[config.mk]
export PLATFORM = asap7
export DESIGN_NAME = roic_readout_scheduler
export DESIGN_NICKNAME = d
export VERILOG_FILES = /design/src/rtl/roic_readout_scheduler.sv
export SDC_FILE = /design/constraint.sdc
export NUM_CORES = 1
export LEC_CHECK = 0
export BUFFER_PORTS_ARGS = -buffer_cell BUFx2_ASAP7_75t_R
export CAP_MARGIN = 20
export CORE_MARGIN = 1
export CORE_UTILIZATION = 63
export CORNER = WC
export CTS_BUF_LIST = BUFx8_ASAP7_75t_R
export DETAILED_ROUTE_END_ITERATION = 16
export GPL_TIMING_DRIVEN = 0
export MAX_ROUTING_LAYER = M5
export PLACE_DENSITY_LB_ADDON = 0.15
export SLEW_MARGIN = 10
export SYNTH_ARGS = -nofsm -noshare
export SYNTH_HDL_FRONTEND = slang
export SYNTH_SLANG_ARGS = --single-unit
[constraint.sdc]
# times in ps, capacitances in fF
create_clock -name clk_100mhz -period 1284 [get_ports clk_100mhz]
set_input_delay 128.4 -clock clk_100mhz [delete_from_list [all_inputs] [get_ports clk_100mhz]]
set_output_delay 128.4 -clock clk_100mhz [all_outputs]
set_load 1 [all_outputs]
[src/rtl/roic_readout_scheduler.sv]
// Round-robin ROIC readout scheduler: walks every channel for each line of a frame.
// Optional idle-timeout skip of a stalled channel is enabled with ROIC_SCHED_TIMEOUT_EN.
module roic_readout_scheduler #(
    parameter int NUM_ROIC    = 12,
    parameter int TIMEOUT_CYC = 1024
) (
    input  logic                clk_100mhz,
    input  logic                rst_100mhz,
    input  logic                start,
    input  logic                abort,
    input  logic [15:0]         max_v_count,
    input  logic [15:0]         max_h_count,
    input  logic [NUM_ROIC-1:0] roic_valid,
    input  logic                tready,
    output logic [NUM_ROIC-1:0] data_read_req,
    output logic [3:0]          roic_sel,
    output logic                beat,
    output logic                tlast,
    output logic                frame_start,
    output logic                frame_done,
    output logic [15:0]         line_cnt,
    output logic                busy,
    output logic                err_timeout
);

    localparam logic [2:0] ST_IDLE   = 3'd0;
    localparam logic [2:0] ST_FSTART = 3'd1;
    localparam logic [2:0] ST_XFER   = 3'd2;
    localparam logic [2:0] ST_NEXT   = 3'd3;
    localparam logic [2:0] ST_FDONE  = 3'd4;

    localparam logic [3:0] LAST_SEL = 4'(NUM_ROIC - 1);

    if (NUM_ROIC < 1 || NUM_ROIC > 16 || TIMEOUT_CYC < 1) begin : g_param_check
        $error("roic_readout_scheduler: NUM_ROIC must be 1..16 and TIMEOUT_CYC >= 1");
    end

    // Handshake: a word moves when the selected channel is valid and tready is high
    // during XFER; data_read_req is held steady on that channel across stalls.
    logic [2:0]  state;
    logic [2:0]  state_nxt;
    logic [15:0] v_lat;
    logic [15:0] h_lat;
    logic [15:0] word_cnt;
    logic        sel_valid;
    logic        last_word;
    logic        seg_end;
    logic        last_chan;
    logic        last_line;
    logic        start_ok;
    logic        idle_hit;

    always_comb begin
        sel_valid = 1'b0;
        for (int i = 0; i < NUM_ROIC; i++) begin
            if (roic_sel == 4'(i)) begin
                sel_valid = roic_valid[i];
            end
        end
    end

    always_comb begin
        data_read_req = '0;
        if (state == ST_XFER) begin
            for (int i = 0; i < NUM_ROIC; i++) begin
                data_read_req[i] = (roic_sel == 4'(i));
            end
        end
    end

    assign beat        = (state == ST_XFER) && sel_valid && tready;
    assign last_word   = (word_cnt == h_lat - 16'd1);
    assign seg_end     = beat && last_word;
    assign last_chan   = (roic_sel == LAST_SEL);
    assign last_line   = (line_cnt == v_lat - 16'd1);
    assign tlast       = seg_end && last_chan;
    assign frame_start = (state == ST_FSTART);
    assign frame_done  = (state == ST_FDONE);
    assign busy        = (state != ST_IDLE);
    assign start_ok    = (state == ST_IDLE) && start && !abort &&
                         (max_v_count != 16'd0) && (max_h_count != 16'd0);

    always_comb begin
        state_nxt = state;
        case (state)
            ST_IDLE: begin
                if (start_ok) begin
                    state_nxt = ST_FSTART;
                end
            end
            ST_FSTART: state_nxt = ST_XFER;
            ST_XFER: begin
                if (seg_end || idle_hit) begin
                    state_nxt = ST_NEXT;
                end
            end
            ST_NEXT: begin
                if (last_chan && last_line) begin
                    state_nxt = ST_FDONE;
                end else begin
                    state_nxt = ST_XFER;
                end
            end
            ST_FDONE: state_nxt = ST_IDLE;
            default:  state_nxt = ST_IDLE;
        endcase
        if (abort) begin
            state_nxt = ST_IDLE;
        end
    end

    // On the final line the line index holds at max_v_count-1 so it never overshoots while busy.
    always_ff @(posedge clk_100mhz or posedge rst_100mhz) begin
        if (rst_100mhz) begin
            state    <= ST_IDLE;
            v_lat    <= '0;
            h_lat    <= '0;
            word_cnt <= '0;
            line_cnt <= '0;
            roic_sel <= '0;
        end else begin
            state <= state_nxt;
            if (abort) begin
                word_cnt <= '0;
                line_cnt <= '0;
                roic_sel <= '0;
            end else begin
                case (state)
                    ST_IDLE: begin
                        if (start_ok) begin
                            v_lat <= max_v_count;
                            h_lat <= max_h_count;
                        end
                    end
                    ST_FSTART: begin
                        word_cnt <= '0;
                        line_cnt <= '0;
                        roic_sel <= '0;
                    end
                    ST_XFER: begin
                        if (seg_end || idle_hit) begin
                            word_cnt <= '0;
                        end else if (beat) begin
                            word_cnt <= word_cnt + 16'd1;
                        end
                    end
                    ST_NEXT: begin
                        if (last_chan) begin
                            roic_sel <= '0;
                            if (!last_line) begin
                                line_cnt <= line_cnt + 16'd1;
                            end
                        end else begin
                            roic_sel <= roic_sel + 4'd1;
                        end
                    end
                    default: begin
                    end
                endcase
            end
        end
    end

`ifdef ROIC_SCHED_TIMEOUT_EN
    localparam int IW = $clog2(TIMEOUT_CYC + 1);

    logic [IW-1:0] idle_cnt;

    // Fires on the XFER cycle that would bring the idle count up to TIMEOUT_CYC.
    assign idle_hit = (state == ST_XFER) && !beat && (idle_cnt == IW'(TIMEOUT_CYC - 1));

    always_ff @(posedge clk_100mhz or posedge rst_100mhz) begin
        if (rst_100mhz) begin
            idle_cnt    <= '0;
            err_timeout <= 1'b0;
        end else begin
            if (abort) begin
                idle_cnt <= '0;
            end else if (state != ST_XFER && state_nxt == ST_XFER) begin
                idle_cnt <= '0;
            end else if (state == ST_XFER) begin
                if (beat || idle_hit) begin
                    idle_cnt <= '0;
                end else begin
                    idle_cnt <= idle_cnt + 1'b1;
                end
            end

            if (start_ok) begin
                err_timeout <= 1'b0;
            end else if (idle_hit && !abort) begin
                err_timeout <= 1'b1;
            end
        end
    end
`else
    assign idle_hit    = 1'b0;
    assign err_timeout = 1'b0;
`endif

endmodule
==> results.md, run 1 <==
* Run status: completed
* VDD IR max at 0.872 mV
* Die area at 167 sq um
* M3 WL at 757 um
* CP endpoint kind: primary output
* Total wire length at 1.56 mm
* Lkg Pwr at 1020 nW
* Root buffer cell: BUFx8
* WL M4 at 178 um
* Slew Viols, Final at 0
* Max_cap viols at 0
* Synth top area cells: DFFASRHQNx1, XNOR2x2, OA21x2
* Register area share after synthesis at 35.7%
* Antenna Cells at 0
* Final Util at 76.3%
* R2R Setup Slk at 618 ps
* Post-Synthesis Cells at 569
* Max Fanout on Critical Path at 7
* CTS Buffer Depth at 2
* Worst slew pin tran at 112 ps
* Share of layout cells above drive strength 1 at 41.6%
* DRT Pass-1 Iters at 4
* Finished Cell Area at 89.9 sq um
* Die width at 12.9 um
* Final period utilization at 59.2%
* Wl on M2 at 573 um
* Setup CP Type: reg2out
* Pwr per Cell Area at 1400 mW/mm^2
* Vias in the first global route at 5558
* Setup violations, final at 0
* First-pass GRT wire length at 2.52 mm
* Initial Util at 63.9%
* Ys async rst share at 100%
* Synth-to-Final Area Change at 19.3%
* Startpoint class of the critical path: flip-flop
* Largest net degree at the start of global routing at 29
* Commonest cells post-synth: DFFASRHQNx1, INVx1, AND3x1, OA21x2
* Hpwl dp at 1.27 mm
* Reg2reg end: line_cnt[15]
* # H-tree levels at 3
* Final WS setup at 523 ps
* Nets@finish at 786
* FF-to-FF Start: line_cnt[3]
* Total Power at 0.126 mW
* Warnings, synthesis at 1
* Post-route ant nets at 0
* Global placer's final weighted congestion at 0.630
* Most frequent cell after synthesis: DFFASRHQNx1
* Mapped Avg Cell Area at 0.132 sq um
* Iteration-0 DRC Markers at 88
* Hold/Removal Path Class: in2async
* Final hold slack at 71.8 ps
* Post-synth top area share at 35.7%
* Congestion Overflow GR at 0
* Min Tclk post-route at 761 ps
* F_max at 1310 MHz
* Drt wl/cell at 1.90 um
* Cell taking the most area after synthesis: DFFASRHQNx1
* FF+latch count, synth at 71
* I/O Pins at 87
* Die Span Y at 12.9 um
* Rel. slew slack at 64.9%
* GRT Util Overall at 15.0%
* Post-CTS Setup Bufs at 0
* TritonCTS clock tree: done
* Clock sink count at 71
* DRC at 0
* Via Count at 5911
* Final cell count without fillers at 822
* Reg2reg path depth at 10
* Post-CTS Resized at 0
* Placed inst area at 87.5 sq um
* Layout filler cell count at 611
* Skew-Pair Late Insertion Delay at 75 ps
* Post-place setup slack at 611 ps
* Netlist cell types at 35
* Cell area after synthesis at 75.3 sq um
* Clock-pin slew on the worst setup and hold paths at 22 ps
* Setup TNS at 0 ps
* Placed insts at 806
* Required @ worst endpoint at 1156 ps
* Vias/cell at 7.19
* Worst Skew at 4.55 ps
* Final hold vios at 0
* Core Region at 118 sq um
* Synth Flop Type: DFFASRHQNx1
* # rows at 40
* CP arrival at 632 ps
* RSZ-0062 raised after global routing: no
* Num CTS Buffers at 9
* Port Buffers at 85
* CTS Hold Buffers Added at 0
[layout make-up]
cell class                 count  area [sq um]  share of cell area, %
inverter                      55          2.48                   2.76
timing repair buffer          87          6.78                   7.54
tie                           72          3.15                   3.50
multi-input combinational    400          42.8                   47.7
clock inverter                 4         0.233                  0.260
clock buffer                  12          2.10                   2.34
buffer                        41          3.05                   3.39
sequential                    71          26.9                   29.9
tap                           80          2.33                   2.60
[report_power, final]
| group | internal, mW | switching (mW) | leakage, nW |
|---|---|---|---|
| clock network | 0.0253 | 0.0178 | 42.4 |
| logic | 0.0185 | 0.0140 | 823 |
| registers | 0.0422 | 0.00694 | 156 |
[worst max path at each step]
stage          slack, ps        start  depth (start not counted)            to
2_1_floorplan        651  line_cnt[3]                         10  line_cnt[15]
3_3_place_gp         617     h_lat[1]                          8         tlast
3_5_place_dp         611     h_lat[0]                          8         tlast
4_1_cts              526     h_lat[0]                          8         tlast
5_1_grt              510     h_lat[0]                          8         tlast
6_report             523     h_lat[0]                          8         tlast
[cell families (layout without fill, tap and decap cells)]
group	after synthesis	in the layout	synth area share (%)
compound gates	109	109	15.8
buf+inv	96	199	7.28
simple gates	240	240	30.2
other cells	2	72	0.116
xor+xnor	51	51	10.9
flops	71	71	35.7
[sequential cells by signal, indices dropped and copies added (netlist names)]
signal	count
state	3
v_lat	16
line_cnt	16
h_lat	16
word_cnt	16
roic_sel	4
[cells in the final DEF, fill, tap and decap left out, types with 12 or more instances in the layout]
cell type | Yosys | routed
BUFx2 | 39 | 124
DFFASRHQNx1 | 71 | 71
TIEHIx1 | 1 | 71
INVx1 | 53 | 53
AND3x1 | 50 | 50
OA21x2 | 43 | 43
AND2x2 | 39 | 39
NAND2x1 | 38 | 38
XNOR2x2 | 36 | 36
OR4x1 | 21 | 21
AO21x1 | 21 | 21
NOR2x1 | 20 | 20
OR2x2 | 16 | 16
AO32x1 | 16 | 16
XOR2x2 | 15 | 15
OR3x1 | 14 | 14
AND5x1 | 14 | 14
AND4x1 | 13 | 13
BUFx8 | 0 | 12
[critical path: stages (launching register included)]
cell	delay, ps
DFFASRHQNx1	117
AND5x1	101
AND5x1	84
XNOR2x2	63
NOR3x1	20
AO21x1	30
AND5x1	73
AND2x2	39
BUFx2	27
[routing by layer]
| layer | part of all wire [%] | up-vias | track usage, % |
|---|---|---|---|
| M7 | 0 | - | - |
| M6 | 0 | 0 | - |
| M5 | 3.1 | 0 | 3.53 |
| M4 | 11 | 68 | 2.60 |
| M3 | 49 | 424 | 23.0 |
| M2 | 37 | 3178 | 27.4 |
| M1 | - | 2241 | - |
No activity file was read; power rests on OpenSTA's default activity.
==> run 2: changes to the inputs <==
ABC_AREA = 1   (was default)
CORE_UTILIZATION = 60   (was 63)
clock period = 792 ps   (was 1284 ps; I/O delays follow)
==> results.md, run 2 <==
* Run status: completed (unchanged)
* Register area share after synthesis at 31.3% (was 35.7%)
* Required @ worst endpoint at 713 ps (was 1156 ps)
* Synth Flop Type: DFFASRHQNx1 (unchanged)
* Hold/Removal Path Class: in2async (unchanged)
* Die area at 195 sq um (was 167 sq um)
* Mapped Avg Cell Area at 0.125 sq um (was 0.132 sq um)
* FF-to-FF Start: v_lat[0] (was line_cnt[3])
* Skew-Pair Late Insertion Delay at 77 ps (was 75 ps)
* I/O Pins at 87 (unchanged)
* Layout filler cell count at 769 (was 611)
* CTS Hold Buffers Added at 0 (unchanged)
* Final Util at 71.1% (was 76.3%)
* GRT Util Overall at 13.8% (was 15.0%)
* Reg2reg path depth at 16 (was 10)
* Share of layout cells above drive strength 1 at 29.5% (was 41.6%)
* Vias in the first global route at 5807 (was 5558)
* Warnings, synthesis at 1 (unchanged)
* Post-Synthesis Cells at 688 (was 569)
* Ys async rst share at 100% (unchanged)
* # H-tree levels at 3 (unchanged)
* Global placer's final weighted congestion at 0.642 (was 0.630)
* Most frequent cell after synthesis: INVx1 (was DFFASRHQNx1)
* TritonCTS clock tree: done (unchanged)
* Initial Util at 60.7% (was 63.9%)
* Rel. slew slack at 52.9% (was 64.9%)
* Core Region at 142 sq um (was 118 sq um)
* Hpwl dp at 1.35 mm (was 1.27 mm)
* Clock sink count at 71 (unchanged)
* Commonest cells post-synth: INVx1, NAND2x1, DFFASRHQNx1, NOR2x1, XOR2x2 (was DFFASRHQNx1, INVx1, AND3x1, OA21x2)
* Netlist cell types at 39 (was 35)
* Via Count at 6078 (was 5911)
* Antenna Cells at 0 (unchanged)
* Cell taking the most area after synthesis: DFFASRHQNx1 (unchanged)
* # rows at 44 (was 40)
* Setup TNS at 0 ps (unchanged)
* Post-CTS Setup Bufs at 0 (unchanged)
* Pwr per Cell Area at 2650 mW/mm^2 (was 1400 mW/mm^2)
* Nets@finish at 905 (was 786)
* Slew Viols, Final at 0 (unchanged)
* CP endpoint kind: primary output (unchanged)
* Final period utilization at 93.6%
* Num CTS Buffers at 9 (unchanged)
* Clock-pin slew on the worst setup and hold paths at 23 ps (was 22 ps)
* Setup CP Type: reg2out (unchanged)
* Vias/cell at 6.40 (was 7.19)
* Cell area after synthesis at 86.1 sq um (was 75.3 sq um)
* Worst Skew at 4.43 ps (was 4.55 ps)
* Drt wl/cell at 1.72 um (was 1.90 um)
* DRC at 0 (unchanged)
* FF+latch count, synth at 71 (unchanged)
* Max_cap viols at 0 (unchanged)
* Die Span Y at 14.0 um (was 12.9 um)
* Largest net degree at the start of global routing at 29 (unchanged)
* F_max at 1350 MHz
* Post-CTS Resized at 0 (unchanged)
* Reg2reg end: line_cnt[1] (was line_cnt[15])
* Max Fanout on Critical Path at 5 (was 7)
* Synth top area cells: DFFASRHQNx1, NAND2x1, XOR2x2 (was DFFASRHQNx1, XNOR2x2, OA21x2)
* Post-synth top area share at 31.3% (was 35.7%)
* Synth-to-Final Area Change at 17.1% (was 19.3%)
* R2R Setup Slk at 64 ps (was 618 ps)
* Setup violations, final at 0 (unchanged)
* Min Tclk post-route at 741 ps
* Worst slew pin tran at 151 ps (was 112 ps)
* Post-route ant nets at 0 (unchanged)
* Iteration-0 DRC Markers at 173 (was 88)
* Die width at 14.0 um (was 12.9 um)
* First-pass GRT wire length at 2.68 mm (was 2.52 mm)
* VDD IR max at 1.10 mV (was 0.872 mV)
* Congestion Overflow GR at 0 (unchanged)
* Most frequent cells in the layout: INVx1, NAND2x1, BUFx2 (was BUFx2, DFFASRHQNx1, TIEHIx1, INVx1, AND3x1)
* RSZ-0062 raised after global routing: no (unchanged)
* Total wire length at 1.63 mm (was 1.56 mm)
* DRT Pass-1 Iters at 3 (was 4)
* Startpoint class of the critical path: flip-flop (unchanged)
* CTS Buffer Depth at 2 (unchanged)
* Most common cell after layout, fill and taps aside: INVx1 (was BUFx2)
* Final hold vios at 0 (unchanged)
* Lkg Pwr at 1070 nW (was 1020 nW)
* CP arrival at 662 ps (was 632 ps)
* Root buffer cell: BUFx8 (unchanged)
* Port Buffers at 85 (unchanged)
## run 2: changes by cell type after synthesis, moves of 26 or more
cell	previous run	this run
AOI21x1	3	34
XNOR2x2	36	4
NAND2x1	38	99
NOR2x1	20	71
BUFx2	39	13
OAI21x1	7	40
XOR2x2	15	44
INVx1	53	105
## run 2: cell families after synthesis
family / synth area share, %
AND/OR/NAND/NOR: 33.2
AO/OA/AOI/OAI: 17.8
buffers and inverters: 8.42
flip-flops: 31.3
XOR/XNOR: 9.15
other: 0.102
## run 2: metrics by stage
step	hold WS (ps)	power, mW	std cells	instance area [sq um]	setup WS, ps
floorplan	94.0	0.186	758	89.1	125
global placement	108	0.198	931	97.9	81.8
detailed placement	103	0.201	933	98.6	66.0
CTS	17.6	0.268	949	101	48.0
global route	17.4	0.278	949	101	15.9
finish	18.7	0.267	949	101	50.7
## run 2: where the power goes
| group | switching [mW] | internal, mW | total [mW] |
|---|---|---|---|
| registers | 0.0140 | 0.0748 | 0.0889 |
| logic | 0.0580 | 0.0517 | 0.111 |
| clock network | 0.0321 | 0.0358 | 0.0679 |
## run 2: critical path, stage by stage, from the launching register on
cell and delay [ps]:
DFFASRHQNx1 126, NAND2x2 51, NOR2x2 37, NAND2x2 36, NOR2x2 31, NAND2x2 39, NOR2x2 30, NAND3x1 40
INVx2 25, NAND2x2 24, NAND2x1 18, INVx1 16, NOR2x1 21, NAND3x1 28, NOR3x1 24, BUFx2 34
## run 2: area by class of cell
type                       instances  area, sq um  share of cell area, %
multi-input combinational        479         51.8                   51.4
sequential                        71         26.9                   26.7
timing repair buffer              87         6.84                   6.79
inverter                         116         5.35                   5.31
tie                               72         3.15                   3.13
tap                               88         2.57                   2.55
buffer                            20         1.94                   1.92
clock buffer                      10         1.75                   1.74
clock inverter                     6        0.437                  0.434
## run 2: routing by layer
metal | GRT usage [%] | vias up | wire length [um]
M1 | - | 2429 | -
M7 | - | - | 0
M6 | - | 0 | 0
M4 | 2.39 | 35 | 165
M5 | 3.18 | 0 | 40
M2 | 25.5 | 3274 | 642
M3 | 20.7 | 340 | 785
## run 2: worst max path at each step
stage / from / slack (ps) / endpoint
6_report: h_lat[0] / 51 / tlast
5_1_grt: h_lat[0] / 16 / tlast
4_1_cts: h_lat[0] / 48 / tlast
3_5_place_dp: v_lat[0] / 66 / line_cnt[5]
3_3_place_gp: v_lat[0] / 82 / line_cnt[5]
2_1_floorplan: v_lat[0] / 125 / line_cnt[2]
==> run 3: changes to the inputs <==
ABC_AREA = default   (was 1)
CORE_MARGIN = default   (was 1)
==> results.md, run 3 (synthesis gave the netlist of run 1 again) <==
* F_max at 1410 MHz (was 1350 MHz)
* Worst path bufs/invs at 1 (was 3)
* Cell repeated most along the worst path: AND5x1 (was NAND2x2)
* Drt wl/cell at 1.91 um (was 1.72 um)
* Reg2reg path depth at 10 (was 16)
* Setup TNS at 0 ps (unchanged)
* Clock sink count at 71 (unchanged)
* R2R Setup Slk at 131 ps (was 64 ps)
* Die Span Y at 13.2 um (was 14.0 um)
* Required @ worst endpoint at 713 ps (about the same)
* Hold/Removal Path Class: in2async (unchanged)
* Core Region at 124 sq um (was 142 sq um)
* Antenna Cells at 0 (unchanged)
* # rows at 41 (was 44)
* GRT Util Overall at 14.5% (was 13.8%)
* Synth-to-Final Area Change at 18.8% (was 17.1%)
* Vias in the first global route at 5327 (was 5807)
* DR top layer: M5 (unchanged)
* Area of the multi-input gates at 42.8 sq um (was 51.8 sq um)
* Total wire length at 1.57 mm (was 1.63 mm)
* Hpwl dp at 1.25 mm (was 1.35 mm)
* Most frequent cells in the layout: BUFx2, DFFASRHQNx1, TIEHIx1, INVx1, AND3x1 (was INVx1, NAND2x1, BUFx2)
* Largest net degree at the start of global routing at 37 (was 29)
* Run status: completed (unchanged)
* Skew-Pair Late Insertion Delay at 76 ps (was 77 ps)
* Rel. slew slack at 66.4% (was 52.9%)
* FF-to-FF Start: line_cnt[3] (was v_lat[0])
* Storage cell area at 26.9 sq um (unchanged)
* Max Fanout on Critical Path at 7 (was 5)
* Worst Skew at 4.03 ps (was 4.43 ps)
* TritonCTS clock tree: done (unchanged)
* Pwr per Cell Area at 2150 mW/mm^2 (was 2650 mW/mm^2)
* Slew Viols, Final at 0 (unchanged)
* Wl on M2 at 597 um (was 642 um)
* Layout filler cell count at 674 (was 769)
* Placed inst area at 87.7 sq um (was 98.6 sq um)
* Worst slew pin tran at 108 ps (was 151 ps)
* Final hold slack at 17.1 ps (was 18.7 ps)
* First-pass GRT wire length at 2.55 mm (was 2.68 mm)
* Global placer's final weighted congestion at 0.624 (was 0.642)
* Die width at 13.2 um (was 14.0 um)
* Finished Cell Area at 89.5 sq um (was 101 sq um)
* CTS Hold Buffers Added at 0 (unchanged)
* Num CTS Buffers at 9 (unchanged)
* M3 WL at 754 um (was 785 um)
* Max incr delay on CP at 117 ps (was 126 ps)
* Final Util at 72.3% (was 71.1%)
* DRC at 0 (unchanged)
* VDD IR max at 1.77 mV (was 1.10 mV)
* DRT Pass-1 Iters at 4 (was 3)
* # H-tree levels at 3 (unchanged)
* Crit-path leading delay family: simple AND/OR/NAND/NOR gates (unchanged)
* CP endpoint kind: primary output (unchanged)
* I/O Pins at 87 (unchanged)
* Post-route ant nets at 0 (unchanged)
* Reg2reg end: line_cnt[15] (was line_cnt[1])
* Max_cap viols at 0 (unchanged)
* Share of layout cells above drive strength 1 at 41.2% (was 29.5%)
* RSZ-0062 raised after global routing: no (unchanged)
* Iteration-0 DRC Markers at 107 (was 173)
* Vias/cell at 7.10 (was 6.40)
* Post-CTS Setup Bufs at 0 (unchanged)
* Post-CTS Resized at 0 (unchanged)
* Clock-pin slew on the worst setup and hold paths at 22 ps (was 23 ps)
* Port Buffers at 85 (unchanged)
* Total Power at 0.193 mW (was 0.267 mW)
* Setup violations, final at 0 (unchanged)
* CTS Buffer Depth at 2 (unchanged)
* Lkg Pwr at 1010 nW (was 1070 nW)
* Startpoint class of the critical path: flip-flop (unchanged)
* Critical Path Slowest Stage Cell: DFFASRHQNx1 (unchanged)
* CP arrival at 631 ps (was 662 ps)
* Most common cell after layout, fill and taps aside: BUFx2 (was INVx1)
* Congestion Overflow GR at 0 (unchanged)
* Via Count at 5837 (was 6078)
* Initial Util at 60.9% (was 60.7%)
* Die area at 174 sq um (was 195 sq um)
* Setup CP Type: reg2out (unchanged)
* Final hold vios at 0 (unchanged)
* Crit path cell chain: AND5x1, AND5x1, XNOR2x2, NOR3x1, AO21x1, AND5x1, AND2x2, BUFx2 (was NAND2x2, NOR2x2, NAND2x2, NOR2x2, NAND2x2, NOR2x2, NAND3x1, INVx2, NAND2x2, NAND2x1, INVx1, NOR2x1, NAND3x1, NOR3x1, BUFx2)
* Nets@finish at 786 (was 905)
* Root buffer cell: BUFx8 (unchanged)
* Min Tclk post-route at 710 ps (was 741 ps)
* Final period utilization at 89.7% (was 93.6%)
* WL M4 at 183 um (was 165 um)
==> run 3: changes by cell type in the layout (fill, tap and decap cells not counted), sizes merged, moves of 19 or more <==
cell   before  now
NOR2       78   20
BUF       117  137
INV       122   60
OA21       24   43
NAND2     107   38
OAI21      40    7
XNOR2       4   36
XOR2       45   15
AOI21      34    3
==> run 3: worst register-to-register path, stage delays in order, from the launching register on <==
cell         delay (ps)
DFFASRHQNx1          90
BUFx4f               43
OR5x1                85
OR2x2                51
OR4x1                74
OR3x1                69
OR3x1                60
OR2x2                48
OR4x1                59
AO32x1               46
BUFx2                30
==> run 3: metrics by stage <==
| stage | instances | setup WS (ps) |
|---|---|---|
| after floorplan | 639 | 159 |
| after global placement | 806 | 140 |
| after detailed placement | 808 | 136 |
| final | 822 | 81.8 |
| after global routing | 822 | 62.8 |
| after CTS | 822 | 80.9 |
==> run 3: worst max path at each step <==
stage                start            to  slack [ps]  cells after the start
2_1_floorplan  line_cnt[3]  line_cnt[15]         159                     10
3_3_place_gp   line_cnt[3]  line_cnt[15]         140                     10
3_5_place_dp   line_cnt[3]  line_cnt[15]         136                     10
4_1_cts           h_lat[0]         tlast          81                      8
5_1_grt           h_lat[0]         tlast          63                      8
6_report          h_lat[0]         tlast          82                      8
==> run 3: per-layer routing <==
metal	global-route usage, %	up-vias
M7	-	-
M6	-	0
M5	2.93	0
M4	3.46	45
M3	21.4	407
M2	27.0	3146
M1	-	2239
==> run 3: layout make-up <==
cell class / instances / share of cell area, %
multi-input combinational: 400 / 47.9
clock inverter: 5 / 0.277
timing repair buffer: 87 / 7.64
buffer: 41 / 3.41
tie: 72 / 3.52
inverter: 55 / 2.77
tap: 82 / 2.67
sequential: 71 / 30.1
clock buffer: 9 / 1.76
==> run 3: power breakdown <==
part / internal, mW / leakage, nW / switching [mW] / total [mW]
Sequential: 0.0684 / 156 / 0.0111 / 0.0796
Clock: 0.0311 / 32.2 / 0.0282 / 0.0594
Combinational: 0.0300 / 824 / 0.0228 / 0.0537
